<file path="src/rtl/amo_pkg.sv">
// Shared definitions for the AMO executor: funct5 codes, FSM states and
// the per-core LR/SC reservation entry.
`ifndef CORE_NUMS
`define CORE_NUMS 2
`endif

package amo_pkg;

  localparam int AMO_XLEN = 32;

  localparam logic [4:0] AMO_ADD  = 5'b00000;
  localparam logic [4:0] AMO_SWAP = 5'b00001;
  localparam logic [4:0] AMO_LR   = 5'b00010;
  localparam logic [4:0] AMO_SC   = 5'b00011;
  localparam logic [4:0] AMO_XOR  = 5'b00100;
  localparam logic [4:0] AMO_OR   = 5'b01000;
  localparam logic [4:0] AMO_AND  = 5'b01100;
  localparam logic [4:0] AMO_MIN  = 5'b10000;
  localparam logic [4:0] AMO_MAX  = 5'b10100;
  localparam logic [4:0] AMO_MINU = 5'b11000;
  localparam logic [4:0] AMO_MAXU = 5'b11100;

  typedef enum logic [2:0] {
    S_IDLE,
    S_RD,
    S_CALC,
    S_WR,
    S_DONE
  } amo_state_e;

  typedef struct packed {
    logic                  valid;
    logic [AMO_XLEN-1:2]   addr;
  } resv_entry_t;

endpackage

</file>
<file path="src/rtl/amo_alu.sv">
// Combinational read-modify-write operator for AMO instructions.
// Codes without a dedicated operation (including LR/SC) fall back to ADD.
module amo_alu
  import amo_pkg::*;
#(
  parameter int XLEN = AMO_XLEN
) (
  input  logic [XLEN-1:0] old_val,
  input  logic [XLEN-1:0] operand,
  input  logic [4:0]      funct5,
  output logic [XLEN-1:0] new_val
);

  always_comb begin
    new_val = old_val + operand;
    case (funct5)
      AMO_SWAP: new_val = operand;
      AMO_XOR:  new_val = old_val ^ operand;
      AMO_OR:   new_val = old_val | operand;
      AMO_AND:  new_val = old_val & operand;
      AMO_MIN:  new_val = ($signed(old_val) < $signed(operand)) ? old_val : operand;
      AMO_MAX:  new_val = ($signed(old_val) > $signed(operand)) ? old_val : operand;
      AMO_MINU: new_val = (old_val < operand) ? old_val : operand;
      AMO_MAXU: new_val = (old_val > operand) ? old_val : operand;
      default:  new_val = old_val + operand;
    endcase
  end

endmodule

</file>
<file path="src/rtl/amo_executor.sv">
// Executes one arbitrated AMO / LR / SC / load / store at a time against the
// shared memory port. Define AMO_LRSC_EN to build per-core LR/SC reservations.
module amo_executor
  import amo_pkg::*;
#(
  parameter int XLEN           = AMO_XLEN,
  parameter int CORE_NUMS      = `CORE_NUMS,
  parameter int CORE_NUMS_BITS = (CORE_NUMS == 1) ? 1 : $clog2(CORE_NUMS)
) (
  input  logic                      clk_i,
  input  logic                      rst_i,
  input  logic [CORE_NUMS_BITS-1:0] AMO_id_i,
  input  logic                      AMO_strobe_i,
  input  logic [XLEN-1:0]           AMO_addr_i,
  input  logic                      AMO_rw_i,
  input  logic [XLEN-1:0]           AMO_data_i,
  input  logic                      AMO_is_amo_i,
  input  logic [4:0]                AMO_amo_type_i,
  output logic                      AMO_data_ready_o,
  output logic [XLEN-1:0]           AMO_data_o,
  output logic                      M_strobe_o,
  output logic [XLEN-1:0]           M_addr_o,
  output logic                      M_rw_o,
  output logic [XLEN-1:0]           M_data_o,
  input  logic                      M_data_ready_i,
  input  logic [XLEN-1:0]           M_data_i,
  input  logic                      S_wr_strobe_i,
  input  logic [XLEN-1:0]           S_wr_addr_i
);

  amo_state_e state_q, state_d;

  logic                      in_lr, in_sc, in_store, sc_ok;
  logic                      accept, rd_done, wr_done, enter_mem;
  logic                      op_rmw_q, op_lr_q, op_sc_q;
  logic [CORE_NUMS_BITS-1:0] id_q;
  logic [XLEN-1:2]           waddr_q;
  logic [XLEN-1:0]           data_q, old_q, alu_new;
  logic [4:0]                type_q;
  logic                      unused_bits;

  assign in_lr    = AMO_is_amo_i && (AMO_amo_type_i == AMO_LR);
  assign in_sc    = AMO_is_amo_i && (AMO_amo_type_i == AMO_SC);
  assign in_store = !AMO_is_amo_i && AMO_rw_i;
  assign accept   = (state_q == S_IDLE) && AMO_strobe_i;
  assign rd_done  = (state_q == S_RD) && M_data_ready_i;
  assign wr_done  = (state_q == S_WR) && M_data_ready_i;

  always_comb begin
    state_d = state_q;
    case (state_q)
      S_IDLE: begin
        if (AMO_strobe_i) begin
          if (in_sc)          state_d = sc_ok ? S_WR : S_DONE;
          else if (in_store)  state_d = S_WR;
          else                state_d = S_RD;
        end
      end
      S_RD:    if (M_data_ready_i) state_d = op_rmw_q ? S_CALC : S_DONE;
      S_CALC:  state_d = S_WR;
      S_WR:    if (M_data_ready_i) state_d = S_DONE;
      S_DONE:  state_d = S_IDLE;
      default: state_d = S_IDLE;
    endcase
  end

  // Memory strobe is registered, so it is raised on the edge that enters S_RD/S_WR.
  assign enter_mem        = (state_d != state_q) && ((state_d == S_RD) || (state_d == S_WR));
  assign AMO_data_ready_o = (state_q == S_DONE);

  always_ff @(posedge clk_i or posedge rst_i) begin
    if (rst_i) state_q <= S_IDLE;
    else       state_q <= state_d;
  end

  always_ff @(posedge clk_i or posedge rst_i) begin
    if (rst_i) begin
      id_q       <= '0;
      waddr_q    <= '0;
      data_q     <= '0;
      type_q     <= '0;
      op_rmw_q   <= 1'b0;
      op_lr_q    <= 1'b0;
      op_sc_q    <= 1'b0;
      old_q      <= '0;
      AMO_data_o <= '0;
      M_strobe_o <= 1'b0;
      M_addr_o   <= '0;
      M_rw_o     <= 1'b0;
      M_data_o   <= '0;
    end else begin
      M_strobe_o <= enter_mem;
      if (accept) begin
        id_q     <= AMO_id_i;
        waddr_q  <= AMO_addr_i[XLEN-1:2];
        data_q   <= AMO_data_i;
        type_q   <= AMO_amo_type_i;
        op_rmw_q <= AMO_is_amo_i && !in_lr && !in_sc;
        op_lr_q  <= in_lr;
        op_sc_q  <= in_sc;
        M_addr_o <= {AMO_addr_i[XLEN-1:2], 2'b00};
        M_rw_o   <= (state_d == S_WR);
        M_data_o <= AMO_data_i;
        if (in_sc && !sc_ok) AMO_data_o <= {{(XLEN-1){1'b0}}, 1'b1};
      end
      if (state_q == S_CALC) begin
        M_rw_o   <= 1'b1;
        M_data_o <= alu_new;
      end
      if (rd_done) begin
        old_q      <= M_data_i;
        AMO_data_o <= M_data_i;
      end
      if (wr_done && op_sc_q) AMO_data_o <= '0;
    end
  end

  amo_alu #(.XLEN(XLEN)) u_alu (
    .old_val (old_q),
    .operand (data_q),
    .funct5  (type_q),
    .new_val (alu_new)
  );

`ifdef AMO_LRSC_EN
  resv_entry_t          resv_q [CORE_NUMS];
  logic [CORE_NUMS-1:0] sel_in, sel_q, resv_set, resv_clr;
  logic                 snoop_new;

  assign snoop_new = S_wr_strobe_i && (S_wr_addr_i[XLEN-1:2] == waddr_q);

  always_comb begin
    sc_ok    = 1'b0;
    sel_in   = '0;
    sel_q    = '0;
    resv_set = '0;
    resv_clr = '0;
    for (int unsigned k = 0; k < CORE_NUMS; k++) begin
      sel_in[k] = (CORE_NUMS_BITS'(k) == AMO_id_i);
      sel_q[k]  = (CORE_NUMS_BITS'(k) == id_q);
      if (sel_in[k] && resv_q[k].valid && (resv_q[k].addr == AMO_addr_i[XLEN-1:2]))
        sc_ok = 1'b1;
      resv_set[k] = rd_done && op_lr_q && sel_q[k];
      // A snoop matching the address being reserved this cycle must beat the set.
      resv_clr[k] = (accept && in_sc && sel_in[k])
                 || (wr_done && !sel_q[k] && (resv_q[k].addr == waddr_q))
                 || (S_wr_strobe_i && (resv_q[k].addr == S_wr_addr_i[XLEN-1:2]))
                 || (resv_set[k] && snoop_new);
    end
  end

  always_ff @(posedge clk_i or posedge rst_i) begin
    if (rst_i) begin
      for (int unsigned k = 0; k < CORE_NUMS; k++) resv_q[k] <= '0;
    end else begin
      for (int unsigned k = 0; k < CORE_NUMS; k++) begin
        if (resv_clr[k])      resv_q[k].valid <= 1'b0;
        else if (resv_set[k]) resv_q[k] <= '{valid: 1'b1, addr: waddr_q};
      end
    end
  end

  assign unused_bits = ^{AMO_addr_i[1:0], S_wr_addr_i[1:0]};
`else
  assign sc_ok       = 1'b0;
  assign unused_bits = ^{AMO_addr_i[1:0], S_wr_strobe_i, S_wr_addr_i, id_q, op_lr_q};
`endif

endmodule

</file>
<file path="config.mk">
export PLATFORM = asap7
export DESIGN_NAME = amo_executor
export DESIGN_NICKNAME = d
export VERILOG_FILES = /design/src/rtl/amo_pkg.sv /design/src/rtl/amo_alu.sv /design/src/rtl/amo_executor.sv
export SDC_FILE = /design/constraint.sdc
export NUM_CORES = 1
export LEC_CHECK = 0
export ABC_AREA = 0
export CAP_MARGIN = 10
export CELL_PAD_IN_SITES_DETAIL_PLACEMENT = 1
export CELL_PAD_IN_SITES_GLOBAL_PLACEMENT = 2
export CORE_ASPECT_RATIO = 0.5
export CORE_MARGIN = 1.5
export CORE_UTILIZATION = 31
export CORNER = WC
export DETAILED_ROUTE_END_ITERATION = 8
export DONT_BUFFER_PORTS = 1
export GPL_TIMING_DRIVEN = 0
export PLACE_DENSITY = 0.74
export RECOVER_POWER = 100
export SLEW_MARGIN = 25
export SYNTH_ARGS = -nofsm -noshare
export SYNTH_HDL_FRONTEND = slang
export SYNTH_SLANG_ARGS = --single-unit
</file>
<file path="constraint.sdc">
# times in ps, capacitances in fF
create_clock -name clk_i -period 2520 [get_ports clk_i]
set_input_delay 126 -clock clk_i [delete_from_list [all_inputs] [get_ports clk_i]]
set_output_delay 126 -clock clk_i [all_outputs]
set_load 2 [all_outputs]
</file>
<file path="asap7_excerpts/config.mk">
# Some lines of asap7/config.mk
# The design's config.mk overrides what is set with ?=.
export DONT_USE_CELLS          = *x1p*_ASAP7* *xp*_ASAP7*
export DONT_USE_CELLS          += SDF* ICG*
export IO_PLACER_H             ?= M4
export IO_PLACER_V             ?= M5
export MIN_ROUTING_LAYER       ?= M2
export MIN_CLK_ROUTING_LAYER   ?= M4
export MAX_ROUTING_LAYER       ?= M7
</file>
<file path="asap7_excerpts/tech.lef">
# Some lines of asap7/lef/asap7_tech_1x_201209.lef
LAYER M1
  TYPE ROUTING ;
  DIRECTION VERTICAL ;
  PITCH 0.036 ;
  WIDTH 0.018 ;
END M1
LAYER M2
  TYPE ROUTING ;
  DIRECTION HORIZONTAL ;
  WIDTH 0.018 ;
  PITCH 0.045 0.036 ;
END M2
LAYER M3
  TYPE ROUTING ;
  DIRECTION VERTICAL ;
  PITCH 0.036 ;
  WIDTH 0.018 ;
END M3
LAYER M4
  TYPE ROUTING ;
  DIRECTION HORIZONTAL ;
  PITCH 0.048 ;
  WIDTH 0.024 ;
END M4
LAYER M5
  TYPE ROUTING ;
  DIRECTION VERTICAL ;
  PITCH 0.048 ;
  WIDTH 0.024 ;
END M5
LAYER M6
  TYPE ROUTING ;
  DIRECTION HORIZONTAL ;
  PITCH 0.064 ;
  WIDTH 0.032 ;
END M6
LAYER M7
  TYPE ROUTING ;
  DIRECTION VERTICAL ;
  PITCH 0.064 ;
  WIDTH 0.032 ;
  TYPE ROUTING ;
  DIRECTION VERTICAL ;
END M7
# Some lines of asap7/lef/asap7sc7p5t_28_R_1x_220121a.lef
SITE asap7sc7p5t
  CLASS CORE ;
  SIZE 0.054 BY 0.270 ;
END asap7sc7p5t
</file>
<file path="asap7_excerpts/setRC.tcl">
# Some lines of asap7/setRC.tcl
# kohm/um and fF/um, for estimates until the routed wires are extracted.
set_layer_rc -layer M2 -resistance 4.62311E-02 -capacitance 1.84542E-01
set_layer_rc -layer M3 -resistance 3.63251E-02 -capacitance 1.53955E-01
set_layer_rc -layer M4 -resistance 2.03083E-02 -capacitance 1.89434E-01
set_layer_rc -layer M5 -resistance 1.93005E-02 -capacitance 1.71593E-01
set_layer_rc -layer M6 -resistance 1.18619E-02 -capacitance 1.76146E-01
set_layer_rc -layer M7 -resistance 1.25311E-02 -capacitance 1.47030E-01
set_wire_rc -signal -resistance 3.23151E-02 -capacitance 1.73323E-01
set_wire_rc -clock -resistance 5.13971E-02 -capacitance 1.44549E-01
</file>
<file path="asap7_excerpts/cells.lib">
/* An excerpt, not the whole library; the values are those that the flow read. Cells: for some kinds
   of gate, the type with the most instances after synthesis (run 1). Some cells of the worst setup
   path after layout (run 1) are included. Some of that path's arcs have their delay table, with
   only the index points near the path's slews and loads. Of an arc's conditions, only those that
   set its delay on the path are kept. Further tables are examples, with their first few index
   points only. Units and nominal conditions, the same in each file, are given once. Other cells,
   attributes and tables are omitted. */
/* asap7/lib/NLDM/asap7sc7p5t_AO_RVT_SS_nldm_211120.lib.gz */
library (asap7sc7p5t_AO_RVT_SS_nldm_211120) {
  delay_model : table_lookup;
  capacitive_load_unit (1,ff);
  leakage_power_unit : "1pW";
  time_unit : "1ps";
  voltage_unit : "1V";
  nom_temperature : 100;
  nom_voltage : 0.63;
  operating_conditions (PVT_0P63V_100C) {
    process : 1;
    temperature : 100;
    voltage : 0.63;
  }
  lu_table_template (delay_template_7x7_x1) {
    variable_1 : input_net_transition;
    variable_2 : total_output_net_capacitance;
  }
  cell (AO21x1_ASAP7_75t_R) {
    area : 0.08748;
    leakage_power () {
      value : 1595.57;
    }
    pin (Y) {
      direction : output;
      function : "(A1 * A2) + (B)";
    }
    pin (A1) {
      direction : input;
      capacitance : 0.514506;
    }
    pin (A2) {
      direction : input;
      capacitance : 0.528252;
    }
    pin (B) {
      direction : input;
      capacitance : 0.529141;
    }
  }
  cell (AO32x1_ASAP7_75t_R) {
    area : 0.11664;
    pin (Y) {
      direction : output;
      function : "(A1 * A2 * A3) + (B1 * B2)";
      timing () {
        related_pin : "B2";
        timing_sense : positive_unate;
        timing_type : combinational;
        when : "(A1 * A2 * !A3 * B1)";
        cell_rise (delay_template_7x7_x1) {
          index_1 ("20, 40, 80");
          index_2 ("0.72, 1.44, 2.88");
          values ( \
            "36.5192, 42.6376, 53.1102", \
            "41.5006, 47.6278, 58.1158", \
            "49.5865, 55.9049, 66.6167" \
          );
        }
      }
    }
    pin (A1) {
      direction : input;
      capacitance : 0.466978;
    }
    pin (A2) {
      direction : input;
      capacitance : 0.382854;
    }
    pin (A3) {
      direction : input;
      capacitance : 0.431154;
    }
    pin (B1) {
      direction : input;
      capacitance : 0.415392;
    }
    pin (B2) {
      direction : input;
      capacitance : 0.373094;
    }
  }
}
/* asap7/lib/NLDM/asap7sc7p5t_INVBUF_RVT_SS_nldm_220122.lib.gz */
library (asap7sc7p5t_INVBUF_RVT_SS_nldm_211120) {
  lu_table_template (delay_template_7x7_x1) {
    variable_1 : input_net_transition;
    variable_2 : total_output_net_capacitance;
  }
  cell (BUFx2_ASAP7_75t_R) {
    area : 0.0729;
    leakage_power () {
      value : 1885.9;
    }
    pin (Y) {
      direction : output;
      function : "A";
      timing () {
        related_pin : "A";
        timing_sense : positive_unate;
        timing_type : combinational;
        cell_fall (delay_template_7x7_x1) {
          index_1 ("20, 40, 80");
          index_2 ("2.88, 5.76, 11.52");
          values ( \
            "37.607, 45.5072, 60.0092", \
            "44.6455, 52.5143, 66.8659", \
            "56.051, 64.2226, 78.8034" \
          );
        }
      }
    }
    pin (A) {
      direction : input;
      capacitance : 0.5065;
    }
  }
  cell (INVx1_ASAP7_75t_R) {
    area : 0.04374;
    leakage_power () {
      value : 707.158;
    }
    pin (Y) {
      direction : output;
      function : "!A";
    }
    pin (A) {
      direction : input;
      capacitance : 0.578766;
    }
  }
}
/* asap7/lib/NLDM/asap7sc7p5t_OA_RVT_SS_nldm_211120.lib.gz */
library (asap7sc7p5t_OA_RVT_SS_nldm_211120) {
  power_lut_template (power_template_7x7_x1) {
    variable_1 : input_transition_time;
    variable_2 : total_output_net_capacitance;
  }
  cell (OA21x2_ASAP7_75t_R) {
    area : 0.10206;
    leakage_power () {
      value : 2495.68;
    }
    pin (Y) {
      direction : output;
      function : "(A1 * B) + (A2 * B)";
      internal_power () {
        related_pin : "B";
        when : "(!A1 * A2)";
        rise_power (power_template_7x7_x1) {
          index_1 ("5, 10");
          index_2 ("1.44, 2.88");
          values ( \
            "0.137654, 0.143701", \
            "0.135728, 0.141562" \
          );
        }
      }
    }
    pin (A1) {
      direction : input;
      capacitance : 0.513005;
    }
    pin (A2) {
      direction : input;
      capacitance : 0.542924;
    }
    pin (B) {
      direction : input;
      capacitance : 0.531608;
    }
  }
}
/* asap7/lib/NLDM/asap7sc7p5t_SEQ_RVT_SS_nldm_220123.lib */
library (asap7sc7p5t_SEQ_RVT_SS_nldm_220123) {
  power_lut_template (passive_power_template_7x1) {
    variable_1 : input_transition_time;
  }
  cell (DFFASRHQNx1_ASAP7_75t_R) {
    area : 0.37908;
    leakage_power () {
      value : 4004.39;
    }
    pin (QN) {
      direction : output;
      function : "IQN";
    }
    pin (CLK) {
      direction : input;
      capacitance : 0.433982;
      internal_power () {
        when : "(!D * !RESETN * !SETN * !QN)";
        rise_power (passive_power_template_7x1) {
          index_1 ("5, 10, 20");
          values ( \
            "0.212268, 0.210696, 0.208206" \
          );
        }
      }
    }
    pin (D) {
      direction : input;
      capacitance : 0.527811;
    }
    pin (RESETN) {
      direction : input;
      capacitance : 0.704025;
    }
    pin (SETN) {
      direction : input;
      capacitance : 1.02641;
    }
    ff (IQN,IQNN) {
      clear : "!SETN";
      clocked_on : "CLK";
      next_state : "!D";
      preset : "!RESETN";
    }
  }
}
/* asap7/lib/NLDM/asap7sc7p5t_SIMPLE_RVT_SS_nldm_211120.lib.gz */
library (asap7sc7p5t_SIMPLE_RVT_SS_nldm_211120) {
  lu_table_template (delay_template_7x7_x1) {
    variable_1 : input_net_transition;
    variable_2 : total_output_net_capacitance;
  }
  cell (NAND3x1_ASAP7_75t_R) {
    area : 0.16038;
    pin (Y) {
      direction : output;
      function : "(!A) + (!B) + (!C)";
      timing () {
        related_pin : "A";
        timing_sense : negative_unate;
        timing_type : combinational;
        cell_fall (delay_template_7x7_x1) {
          index_1 ("40, 80");
          index_2 ("2.88, 5.76");
          values ( \
            "30.3172, 43.0242", \
            "39.1506, 55.1175" \
          );
        }
      }
    }
    pin (A) {
      direction : input;
      capacitance : 1.2053;
    }
    pin (B) {
      direction : input;
      capacitance : 1.17111;
    }
    pin (C) {
      direction : input;
      capacitance : 1.11928;
    }
  }
  cell (OR2x4_ASAP7_75t_R) {
    area : 0.11664;
    pin (Y) {
      direction : output;
      function : "(A) + (B)";
      timing () {
        related_pin : "B";
        timing_sense : positive_unate;
        timing_type : combinational;
        cell_fall (delay_template_7x7_x1) {
          index_1 ("40, 80, 160");
          index_2 ("2.88, 5.76, 11.52");
          values ( \
            "59.5258, 65.7632, 75.6741", \
            "71.9738, 78.1753, 88.1076", \
            "90.3489, 96.9515, 107.229" \
          );
        }
      }
    }
    pin (A) {
      direction : input;
      capacitance : 0.47096;
    }
    pin (B) {
      direction : input;
      capacitance : 0.486329;
    }
  }
  cell (XNOR2x2_ASAP7_75t_R) {
    area : 0.16038;
    pin (Y) {
      direction : output;
      function : "(A * B) + (!A * !B)";
      timing () {
        related_pin : "B";
        timing_sense : negative_unate;
        timing_type : combinational;
        when : "!A";
        cell_rise (delay_template_7x7_x1) {
          index_1 ("40, 80");
          index_2 ("1.44, 2.88");
          values ( \
            "52.4053, 57.6436", \
            "60.2124, 65.4359" \
          );
        }
      }
    }
    pin (A) {
      direction : input;
      capacitance : 0.902191;
    }
    pin (B) {
      direction : input;
      capacitance : 0.858791;
    }
  }
}
</file>
== Word-level counts from Yosys, hierarchy flattened ==
Cells that the tools add are included.
Word-level totals
  flip-flop bits (word level): 170
  bits in latches: 0
  bits in writable memories: 0
  ROM bits: 0
  input port bits: 141
  output and inout bits: 99
  word-level logic and storage cells: 75
  memories: 0
Cells by class
  add/subtract/negate cells: 1
  multipliers: 0
  div/mod/pow operators: 0
  order comparisons: 4
  equal/unequal tests: 17
  shift operators: 0
  mux-type cells: 20
  bitwise operators: 3
  reduce and logical (&&, ||, !) cells: 19
Operators with widths (count)
  $mux W32: 10
  $pmux W32 S8: 1
  $gt A32 B32 Y1: 2
  $lt A32 B32 Y1: 2
  $add A32 B32 Y32: 1
  $and A32 B32 Y32: 1
  $or A32 B32 Y32: 1
  $xor A32 B32 Y32: 1
  $eq A5 B5 Y1 const B: 4
  $mux W3: 5
  $pmux W3 S4: 1
  $eq A5 B2 Y1 const B: 2
  $eq A5 B4 Y1 const B: 2
  $logic_and A1 B1 Y1: 10
  $eq A3 B2 Y1 const B: 3
  $eq A3 B1 Y1 const B: 2
  $reduce_bool A3 Y1: 2
  $eq A5 B1 Y1 const B: 1
  $eq A5 B3 Y1 const B: 1
  $eq A3 B3 Y1 const B: 1
  $logic_not A1 Y1: 3
  $logic_not A3 Y1: 1
  $ne A3 B3 Y1: 1
  $mux W1: 2
  other kinds (4): 4

== Depth between registers and ports, before layout ==
Gate-level depths: netlist (run 1).
  depth after elaboration: 9
  depth in mapped cells: 13
  mapped depth without buffers: 12

== Cells and area by module ==
Synthesis (run 1) repeated with hierarchy kept, for this count alone.
Second synthesis, totals
  cells, all modules: 1521
  area, all modules: 192.354 um^2
By module, submodules not included
  amo_executor: times used 1, cells each 748, area an instance 111.347 um^2, sequential area each 64.444 um^2
  amo_alu: times used 1, cells each 773, area an instance 81.006 um^2, sequential area each 0.000 um^2

== Worst setup path after synthesis (run 1) ==
Ideal clock, no wire load.
  kind: register to register
  from: register old_q[22]
  to: register M_data_o[3]
  library setup time: 10.9 ps
  arrival: 682.4 ps
  required time: 2509.1 ps
  slack: 1826.7 ps
  stages on the path, launching flop included: 13
  path buffers: 2
  clock period less this slack: 693.3 ps
  cells stage by stage: DFFASRHQNx1 -> XNOR2x1 -> AND4x2 -> NAND3x1 -> OR4x1 -> AND2x2 -> OA31x2 -> AND2x4 -> OR3x2 -> BUFx6f -> AO221x1 -> AO32x1 -> BUFx3
On the way
  cells in the longest elaborated chain, start to end: 4
  elaborated cells between the ends (all ways): 10
  those cells by class: order compare: 4; mux: 6
RTL lines
  from (decl): RTL line amo_executor.sv:38  | logic [XLEN-1:0] data_q, old_q, alu_new;
  from (signal assigned): RTL line amo_executor.sv:111  | old_q <= M_data_i;
  $gt A32 B32 Y1 (tied with other cells): RTL line amo_alu.sv:24  | AMO_MAXU: new_val = (old_val > operand) ? old_val : operand;
  $mux W32 (on tied branches)
  $pmux W32 S8 (*): RTL line amo_alu.sv:16  | case (funct5)
  $mux W32 (*): RTL line amo_executor.sv:106  | if (state_q == S_CALC) begin
  to (signal assigned): RTL line amo_executor.sv:103  | M_data_o <= AMO_data_i;
  to (signal assigned): RTL line amo_executor.sv:108  | M_data_o <= alu_new;
  to (decl): RTL line amo_executor.sv:24  | output logic [XLEN-1:0] M_data_o,
Mark *: on every way between the ends. The rest lies on a longest branch, timed or not.
A chain may end at the register's enable or synchronous reset.

== Worst setup path after layout (run 1) ==
  from: register old_q[21]
  to: register M_data_o[3]
Same word-level chain as after synthesis.

== Cells and area after synthesis (run 1), for the excerpt's cell types ==
Instances and area
  INVx1: count 192, area 8.398 um^2
  DFFASRHQNx1: count 170, area 64.444 um^2
  OA21x2: count 170, area 17.350 um^2
  AO21x1: count 140, area 12.247 um^2
  BUFx2: count 132, area 9.623 um^2
  AO32x1: count 62, area 7.232 um^2
  XNOR2x2: count 38, area 6.094 um^2
  NAND3x1: count 5, area 0.802 um^2
  types not in the excerpt (40): count 623, area 69.240 um^2
  all cells: count 1532, area 195.430 um^2

== Worst setup path after layout (run 1), arc by arc ==
Loads are pin plus wire capacitance. Wire resistance can move a delay away from a plain table lookup.
Launch
  kind: register to register
  launch clock arrival: 118.4 ps
Arc by arc
  DFFASRHQNx1: timing arc CLK -> QN, edges rise -> fall, wire delay to the input 0.0 ps, input slew 20.9 ps, fanout 1, output load 3.63 fF, arc delay 114.6 ps, output arrival 233.0 ps
  BUFx2: timing arc A -> Y, edges fall -> fall, wire delay to the input 1.3 ps, input slew 69.5 ps, fanout 9, output load 7.18 fF, arc delay 64.4 ps, output arrival 298.7 ps
  XNOR2x2: timing arc B -> Y, edges fall -> rise, wire delay to the input 0.7 ps, input slew 45.7 ps, fanout 3, output load 2.03 fF, arc delay 55.6 ps, output arrival 355.0 ps
  AND4x1: timing arc B -> Y, edges rise -> rise, wire delay to the input 0.3 ps, input slew 24.7 ps, fanout 3, output load 3.79 fF, arc delay 69.1 ps, output arrival 424.4 ps
  NAND3x1: timing arc A -> Y, edges rise -> fall, wire delay to the input 0.8 ps, input slew 67.8 ps, fanout 3, output load 3.74 fF, arc delay 40.5 ps, output arrival 465.6 ps
  OR4x1: timing arc B -> Y, edges fall -> fall, wire delay to the input 1.1 ps, input slew 54.2 ps, fanout 3, output load 1.89 fF, arc delay 72.5 ps, output arrival 539.2 ps
  AND2x2: timing arc B -> Y, edges fall -> fall, wire delay to the input 0.2 ps, input slew 35.6 ps, fanout 1, output load 0.86 fF, arc delay 37.4 ps, output arrival 576.9 ps
  OA31x2: timing arc B1 -> Y, edges fall -> fall, wire delay to the input 0.1 ps, input slew 12.6 ps, fanout 10, output load 10.72 fF, arc delay 71.5 ps, output arrival 648.5 ps
  OR2x4: timing arc B -> Y, edges fall -> fall, wire delay to the input 1.5 ps, input slew 70.0 ps, fanout 3, output load 2.91 fF, arc delay 68.9 ps, output arrival 718.9 ps
  NAND2x1: timing arc A -> Y, edges fall -> rise, wire delay to the input 0.2 ps, input slew 24.9 ps, fanout 7, output load 7.86 fF, arc delay 67.6 ps, output arrival 786.6 ps
  BUFx2: timing arc A -> Y, edges rise -> rise, wire delay to the input 1.6 ps, input slew 127.2 ps, fanout 10, output load 12.14 fF, arc delay 87.9 ps, output arrival 876.1 ps
  AO221x1: timing arc B1 -> Y, edges rise -> rise, wire delay to the input 0.9 ps, input slew 100.4 ps, fanout 1, output load 0.72 fF, arc delay 59.1 ps, output arrival 936.1 ps
  AO32x1: timing arc B2 -> Y, edges rise -> rise, wire delay to the input 0.1 ps, input slew 22.7 ps, fanout 1, output load 0.65 fF, arc delay 36.6 ps, output arrival 972.8 ps
  BUFx2: timing arc A -> Y, edges rise -> rise, wire delay to the input 0.0 ps, input slew 20.4 ps, fanout 1, output load 0.75 fF, arc delay 27.5 ps, output arrival 1000.3 ps
End of the path
  arrival: 1000.4 ps
  required time: 2603.8 ps
  slack: 1603.4 ps

==> results of run 1 <==
## synthesized netlist by cell type (4+ instances only)
cell type / count
OR4x1: 9
AND4x1: 10
BUFx3: 16
NAND2x1: 68
OA22x2: 6
DFFASRHQNx1: 170
OAI21x1: 46
OR3x1: 27
NAND3x1: 5
OA21x2: 170
AO22x1: 48
XNOR2x1: 9
OR2x2: 94
OA211x2: 29
AO21x1: 140
MAJx2: 23
XNOR2x2: 38
AOI21x1: 13
AO221x1: 44
NOR3x1: 4
AND2x2: 44
BUFx2: 132
BUFx6f: 14
AO32x1: 62
INVx1: 192
AOI22x1: 4
AND3x1: 30
NOR2x1: 32
BUFx4f: 4
OA31x2: 5
XOR2x2: 23
## layout make-up
type / instances / area share
Buffer: 166 / 0.0620
Clock buffer: 21 / 0.0272
Clock inverter: 10 / 0.00752
Inverter: 192 / 0.0390
Multi-Input combinational cell: 1002 / 0.505
Sequential cell: 170 / 0.299
Tap cell: 163 / 0.0221
Tie cell: 172 / 0.0349
Timing Repair Buffer: 8 / 0.00271
## cells in the final DEF, fill, tap and decap left out, types with 9 or more instances in the layout
master,netlist,layout
OR3x1,27,28
BUFx16f,0,16
MAJx2,23,23
AOI21x1,13,13
NAND2x1,68,69
AO221x1,44,44
XNOR2x1,9,9
OA21x2,170,170
AO22x1,48,48
OAI21x1,46,46
OR2x2,94,94
BUFx2,132,146
AND2x2,44,45
XOR2x2,23,23
AND4x1,10,11
AO32x1,62,62
BUFx3,16,14
OR4x1,9,9
BUFx6f,14,12
AO21x1,140,140
DFFASRHQNx1,170,170
TIEHIx1,1,170
NOR2x1,32,32
AND3x1,30,30
OA211x2,29,29
INVx1,192,192
XNOR2x2,38,38
## how the worst max path moves through the flow
stage | endpoint | cells past startpoint | slack (ps)
floorplan | AMO_data_o[0] | 1 | 1577
global placement | M_data_o[22] | 1 | 1267
detailed placement | M_data_o[3] | 12 | 1722
CTS | M_data_o[3] | 12 | 1714
global route | M_data_o[3] | 13 | 1590
finish | M_data_o[3] | 13 | 1603
## layer usage
metal,GRT usage,vias to the layer above,wire length (microns)
M1,-,5490,-
M2,0.246,9275,2870
M3,0.181,1122,2970
M4,0.0411,251,753
M5,0.0320,0,364
M6,0,0,0
M7,0,-,0
## worst max-delay path: cells and delay by family, from the launching register on
family	cells	cell delay, ps
xor gates and xnor gates	1	56
DFF	1	115
buffers and inverters	3	180
AOI/OAI and AO/OA	3	167
and+or+nand+nor	6	356
## state kept, by name, indices dropped and copies added (netlist names)
name	flops
AMO_data_o	32
M_rw_o	1
old_q	32
state_q	3
data_q	32
M_addr_o	30
type_q	5
M_data_o	32
M_strobe_o	1
op_rmw_q	1
op_sc_q	1
## kinds of logic (layout without fill, tap and decap cells)
group | Yosys count | in the layout | synth area share
adder cells (fa/ha/maj) | 24 | 24 | 0.0165
buffers and inverters | 358 | 397 | 0.112
flip-flops | 170 | 170 | 0.330
AND/OR/NAND/NOR | 332 | 332 | 0.155
XOR/XNOR | 70 | 70 | 0.0581
AO/OA/AOI/OAI | 576 | 576 | 0.328
other | 2 | 172 | 0.000448
## through the flow
| stage | hold WS (ps) | total power, mW | util |
|---|---|---|---|
| 2_1_floorplan | 78.3 | 0.508 | - |
| 3_3_place_gp | 81.6 | 0.572 | 0.333 |
| 3_5_place_dp | 83.1 | 0.574 | 0.337 |
| 4_1_cts | 4.11 | 0.645 | 0.349 |
| 5_1_grt | 1.12 | 0.667 | 0.346 |
| 6_report | 9.91 | 0.644 | 0.346 |
## where the power goes
part / switching (mW) / total (mW) / internal, mW
clock network: 0.0293 / 0.0702 / 0.0407
logic: 0.228 / 0.447 / 0.218
registers: 0.0152 / 0.127 / 0.111
==> impl_results.md, run 1 <==
* Status: completed
* Syn Area/Cell at 0.128 sq um
* Ys Warns at 1
* Worst Setup Start Kind: flop
* Main flop type after synthesis: DFFASRHQNx1
* Crit path from: old_q[21]
* Hold path cells at 2
* Core area at 623 sq um
* Most used cell, CP: BUFx2
* Drt first pass iters at 4
* DRC Markers at 0
* Post-cts repair resize count at 0
* Max cap viols at 0
* Worst relative slew slack at 0.162
* Gr usage total at 0.102
* Hold Path Sink: M_data_o[1]
* Worst skew pair latency at around 120 ps
* Fin nets at around 1.9k
* Register area at 64.4 sq um
* Top-area cell type share of the netlist area at 0.330
* Fin crit period at 917 ps
* Final WL at 6950 microns
* Fin area at roughly 220 sq um
* Final std cells w/o fill at 1,904
* Syn Inst Count at roughly 1.5k
* Final setup fails at 0
* CTS root buf: BUFx8
* Die area at 799 sq um
* Critical setup path kind: reg2reg
* Sequential-to-total area share from yosys stat at 0.330
* H-tree depth at 4
* Ports at 240
* #FFs+latches synth at 170
* R2R cell count at 13
* Area post-placement at ~210 sq um
* Hold/Removal Path Class: in2reg
* Data required, critical path at 2604 ps
* Async SR Flop Fraction at 1.00
* Worst setup margin at 1603 ps
* Ant. Diodes at 0
* TritonCTS clock tree: done
* Die Wd at approximately 39 microns
* Initial Util at 0.314
* Placement Setup Slack at 1722 ps
* Final Hold Vio Count at 0
* Total gr overflow at 0
* FILL cells at 3,661
* Pwr Density at ~3000 mW/mm^2
* Worst Path Arrival at around 1000 ps
* Largest stage delay, worst path at 115 ps
* F_max at 1.09 GHz
* R2R setup slack at 1603 ps
* Clock sink total at 170
* Vias in the first global route at 13.7k
* Placed insts at 1,872
* Synth cell types at 48
* Hold Buf Count CTS at 1
* Pin count of the biggest net entering global routing at 29
* Worst Hold Launch: AMO_data_i[1]
* DP HPWL at 5410 microns
* Via Count at ~16k
* Area Overhead vs Synth at 10.2%
* Synth Cell Area at 195 sq um
* Num rows at 65
* Max Slew Vio Count at 0
* Die height at between 20 and 25 microns
* Fin crit share at 0.364
* Initial DRC Count at 409
* CP Capture Type: flop
* Critical register-to-register path startpoint: old_q[21]
* Leak pwr at 2080 nW
* Setup TNS at 0 ps
* Fraction of layout instances using a drive strength above 1 at 0.370
* CP cell instances: BUFx2 -> XNOR2x2 -> AND4x1 -> NAND3x1 -> OR4x1 -> AND2x2 -> OA31x2 -> OR2x4 -> NAND2x1 -> BUFx2 -> AO221x1 -> AO32x1 -> BUFx2
* Vias/cell at 8.48
* Worst path slowest cell: DFFASRHQNx1
* Largest cells by area after synthesis: DFFASRHQNx1 33%, OA21x2 8.9%, AO21x1 6.3%, BUFx2 4.9%, INVx1 4.3%
* Port Buffers at 0
* Area of the multi-input gates at 109 sq um
* Critical path fanouts, max at 10
* Worst VDD drop at between 700 and 800 uV
* Drt wl/cell at about 3.7 microns
* CTS max path bufs at 2
* Actual slew at the worst max-slew pin at 268 ps
* Clock transition at the registers of the reported paths at 23 ps
* Number of CTS-inserted buffers at 17
* Post-synth top area cell: DFFASRHQNx1
* Global-route wire length before repair at around 9600 microns
* Unrepaired setup endpoints after global routing: false
* Gpl congestion at 0.600
* Skew final at 10.3 ps
* Detail Route Antenna Nets at 0
* R2r endpoint: M_data_o[3]
* Post-CTS setup buffer count at 0
Power figures use the tool's default switching activity.
==> inputs of run 2 (changes only) <==
ABC_AREA = 1   (was 0)
PLACE_DENSITY = 0.78   (was 0.74)
clock period = 730 ps   (was 2520 ps; I/O delays follow)
==> impl_results.md, run 2 <==
* Clock transition at the registers of the reported paths at 23 ps
* Initial DRC Count at 340
* M2 wire length at 3200 microns
* Drt first pass iters at 4
* Final std cells w/o fill at ~2.8k
* Cell Int Power at 1.27 mW
* Final WL at ~8300 microns
* Worst skew pair latency at 126 ps
* DRC Markers at 0
* Largest stage delay, worst path at 91 ps
* CP cell instances: BUFx4f -> XOR2x2 -> NOR2x1 -> AND2x4 -> INVx3 -> NOR2x2 -> NAND2x2 -> INVx2 -> NAND2x2 -> BUFx6f -> NAND2x2 -> BUFx2 -> AO21x1 -> OAI21x1 -> NOR2x1 -> OAI21x1
* Skew final at 13.1 ps
* Gr usage total at 0.108
* R2r endpoint: M_data_o[9]
* Ant. Diodes at 0
* Critical path fanouts, max at 10
* CP Capture Type: flop
* Switching share of total power at 0.529
* Main flop type after synthesis: DFFASRHQNx1
* Hold/Removal Path Class: in2reg
* Post-synth top area cell: DFFASRHQNx1
* Fin crit period at 719 ps
* Worst Setup Start Kind: flop
* Fin area at 285 sq um
* Vias in the first global route at 19.0k
* Area Overhead vs Synth at 24.5%
* CP bufs+invs at 5
* Worst Path Arrival at around 800 ps
* Core area at about 720 sq um
* Syn Area/Cell at 0.118 sq um
* Total gr overflow at 0
* Final setup fails at 0
* Commonest non-fill, non-tap cell in the layout: BUFx2
* Critical register-to-register path startpoint: data_q[28]
* Port Buffers at 0
* Worst Hold Launch: AMO_data_i[19]
* Fraction of layout instances using a drive strength above 1 at 0.322
* Detail Route Antenna Nets at 0
* Commonest cells after routing, fill and taps aside: 564 x BUFx2, 283 x INVx1, 256 x NOR2x1
* Number of CTS-inserted buffers at 17
* R2R cell count at 16
* Synth Cell Area at 229 sq um
* Critical setup path kind: reg2reg
* Max Slew Vio Count at 0
* Post-synthesis simple-gate area fraction at 0.252
* Die area at slightly above 900 sq um
* Worst VDD drop at around 3300 uV
* Data required, critical path at between 800 and 900 ps
* Ys Warns at 1
* Worst relative slew slack at 0.0842
* Combinational power share at 0.752
* Worst path slowest cell: DFFASRHQNx1
* Sw Pwr at 1.43 mW
* Max cap viols at 0
* Num rows at 70
* Count leader, synth: INVx1
* Largest family of logic cells by synthesized area: compound AO/OA/AOI/OAI gates
* Area post-placement at 243 sq um
* R2R setup slack at ~11 ps
* TritonCTS clock tree: done
* Final Hold Vio Count at 0
* Overall power at ~2.7 mW
* Sequential power share at 0.156
* CP delay by family, top: simple AND/OR/NAND/NOR gates
* Vias/cell at 7.38
* Pwr Density at 9520 mW/mm^2
* Hold Path Sink: M_data_o[19]
* M3 WL at 3940 microns
* XOR/XNOR share of the synthesized area at 0.0463
* Leak pwr at 2920 nW
* Adder-Cell Fraction of Synth Area at 0.00319
* Die Wd at just over 40 microns
* Pin count of the biggest net entering global routing at 42
* Placed insts at 2,291
* Top-area cell type share of the netlist area at 0.282
* Initial Util at 0.315
* WHS at between 3 and 4 ps
* Largest cells by area after synthesis: DFFASRHQNx1 28%, NOR2x1 9.9%, OAI21x1 9.6%, AO21x1 7.8%, NAND2x1 7.4%
* Synth top cells by count: 290 x INVx1, 259 x NOR2x1, 204 x AO21x1
* Sequential-to-total area share from yosys stat at 0.282
* CTS root buf: BUFx8
* Syn Inst Count at 1,941
* H-tree depth at 4
* M4 wire length at 800 microns
* Global-route wire length before repair at 11,800 microns
* Hold path cells at 5
* Actual slew at the worst max-slew pin at about 290 ps
* Synth cell types at 42
* DP HPWL at 6090 microns
* Ports at 240
* Drt wl/cell at 2.98 microns
* CTS max path bufs at 2
* Via Count at 20.6k
* Clock sink total at 170
* Clk network pwr share at 0.092
* Gpl congestion at 0.622
* Post-synthesis compound-gate area fraction at 0.312
* F_max at 1.39 GHz
* Fin nets at 2,741
* Status: completed
* Fin crit share at 0.984
* Die height at 22.2 microns
* #FFs+latches synth at 170
* Unrepaired setup endpoints after global routing: true
* FILL cells at 4,730
* Async SR Flop Fraction at 1.00
* Most used cell, CP: NAND2x2
-- run 2: cell count changes after synthesis, moves of 42 or more --
cell | previous run | this run
NAND2x1 | 68 | 192
INVx1 | 192 | 290
AO22x1 | 48 | 6
AO32x1 | 62 | 6
AO21x1 | 140 | 204
AOI21x1 | 13 | 140
OR2x2 | 94 | 3
OA21x2 | 170 | 40
NOR2x1 | 32 | 259
OAI21x1 | 46 | 188
-- run 2: power groups by stage --
stage | sequential, mW | combinational (mW) | clock (mW)
floorplan | 0.420 | 1.54 | 0
global placement | 0.426 | 1.82 | 0
detailed placement | 0.426 | 1.84 | 0
CTS | 0.421 | 1.98 | 0.253
global route | 0.428 | 2.12 | 0.261
finish | 0.423 | 2.04 | 0.250
-- run 2: area by class of cell --
type	instances	area (sq um)	share of cell area
plain buffers	135	10.8	0.0379
clock buffers	17	5.31	0.0186
clock inverters	15	3.02	0.0106
inverters	297	13.3	0.0468
multi-input cells	1337	141	0.494
flip-flops and latches	170	64.4	0.226
well taps	176	5.13	0.0180
tie cells	172	7.52	0.0264
repair buffers	469	34.4	0.121
-- run 2: tightest hold or removal path: stages --
cell	delay, ps
BUFx2	23
BUFx2	26
BUFx2	29
AOI21x1	18
OAI21x1	14
-- run 2: cells by family (layout without fill, tap and decap cells) --
group,after synthesis,after routing
adder cells (fa/ha/maj),5,5
other,2,172
AO/OA/AOI/OAI,648,648
XOR/XNOR,66,66
AND/OR/NAND/NOR,618,618
flip-flops,170,170
buffers and inverters,432,933
-- run 2: stage by stage --
step                 util  TNS (ps)  setup WS, ps
floorplan               -         0          63.7
global placement    0.333     -1184         -55.5
detailed placement  0.335     -1329         -59.2
CTS                 0.391         0          5.96
global route        0.393    -0.788        -0.788
finish              0.393         0          11.4
-- run 2: layer usage --
layer / track usage / part of all wire / vias to the layer above
M1: - / - / 7407
M2: 0.246 / 0.39 / 11707
M3: 0.217 / 0.48 / 1210
M4: 0.0352 / 0.096 / 253
M5: 0.0259 / 0.043 / 0
M6: 0 / 0 / 0
M7: 0 / 0 / -
-- run 2: how the worst max path moves through the flow --
stage	cells past startpoint	to	slack (ps)	startpoint
2_1_floorplan	17	M_data_o[25]	64	old_q[25]
4_1_cts	17	M_data_o[22]	6	old_q[21]
3_5_place_dp	15	M_data_o[25]	-59	old_q[25]
3_3_place_gp	15	M_data_o[9]	-55	old_q[25]
5_1_grt	17	M_data_o[7]	-0.8	old_q[13]
6_report	16	M_data_o[9]	11	data_q[28]
-- run 2: repair_timing --
item / 4_1_cts / 5_1_grt
pin swaps: 5 / 12
hold buffers: 422 / 1
setup buffers: 12 / 30
cloned: 0 / 0
gates resized for setup: 11 / 18
hold endpoints to repair: 282 / 1
endpoints found under the setup margin: 31 / 31
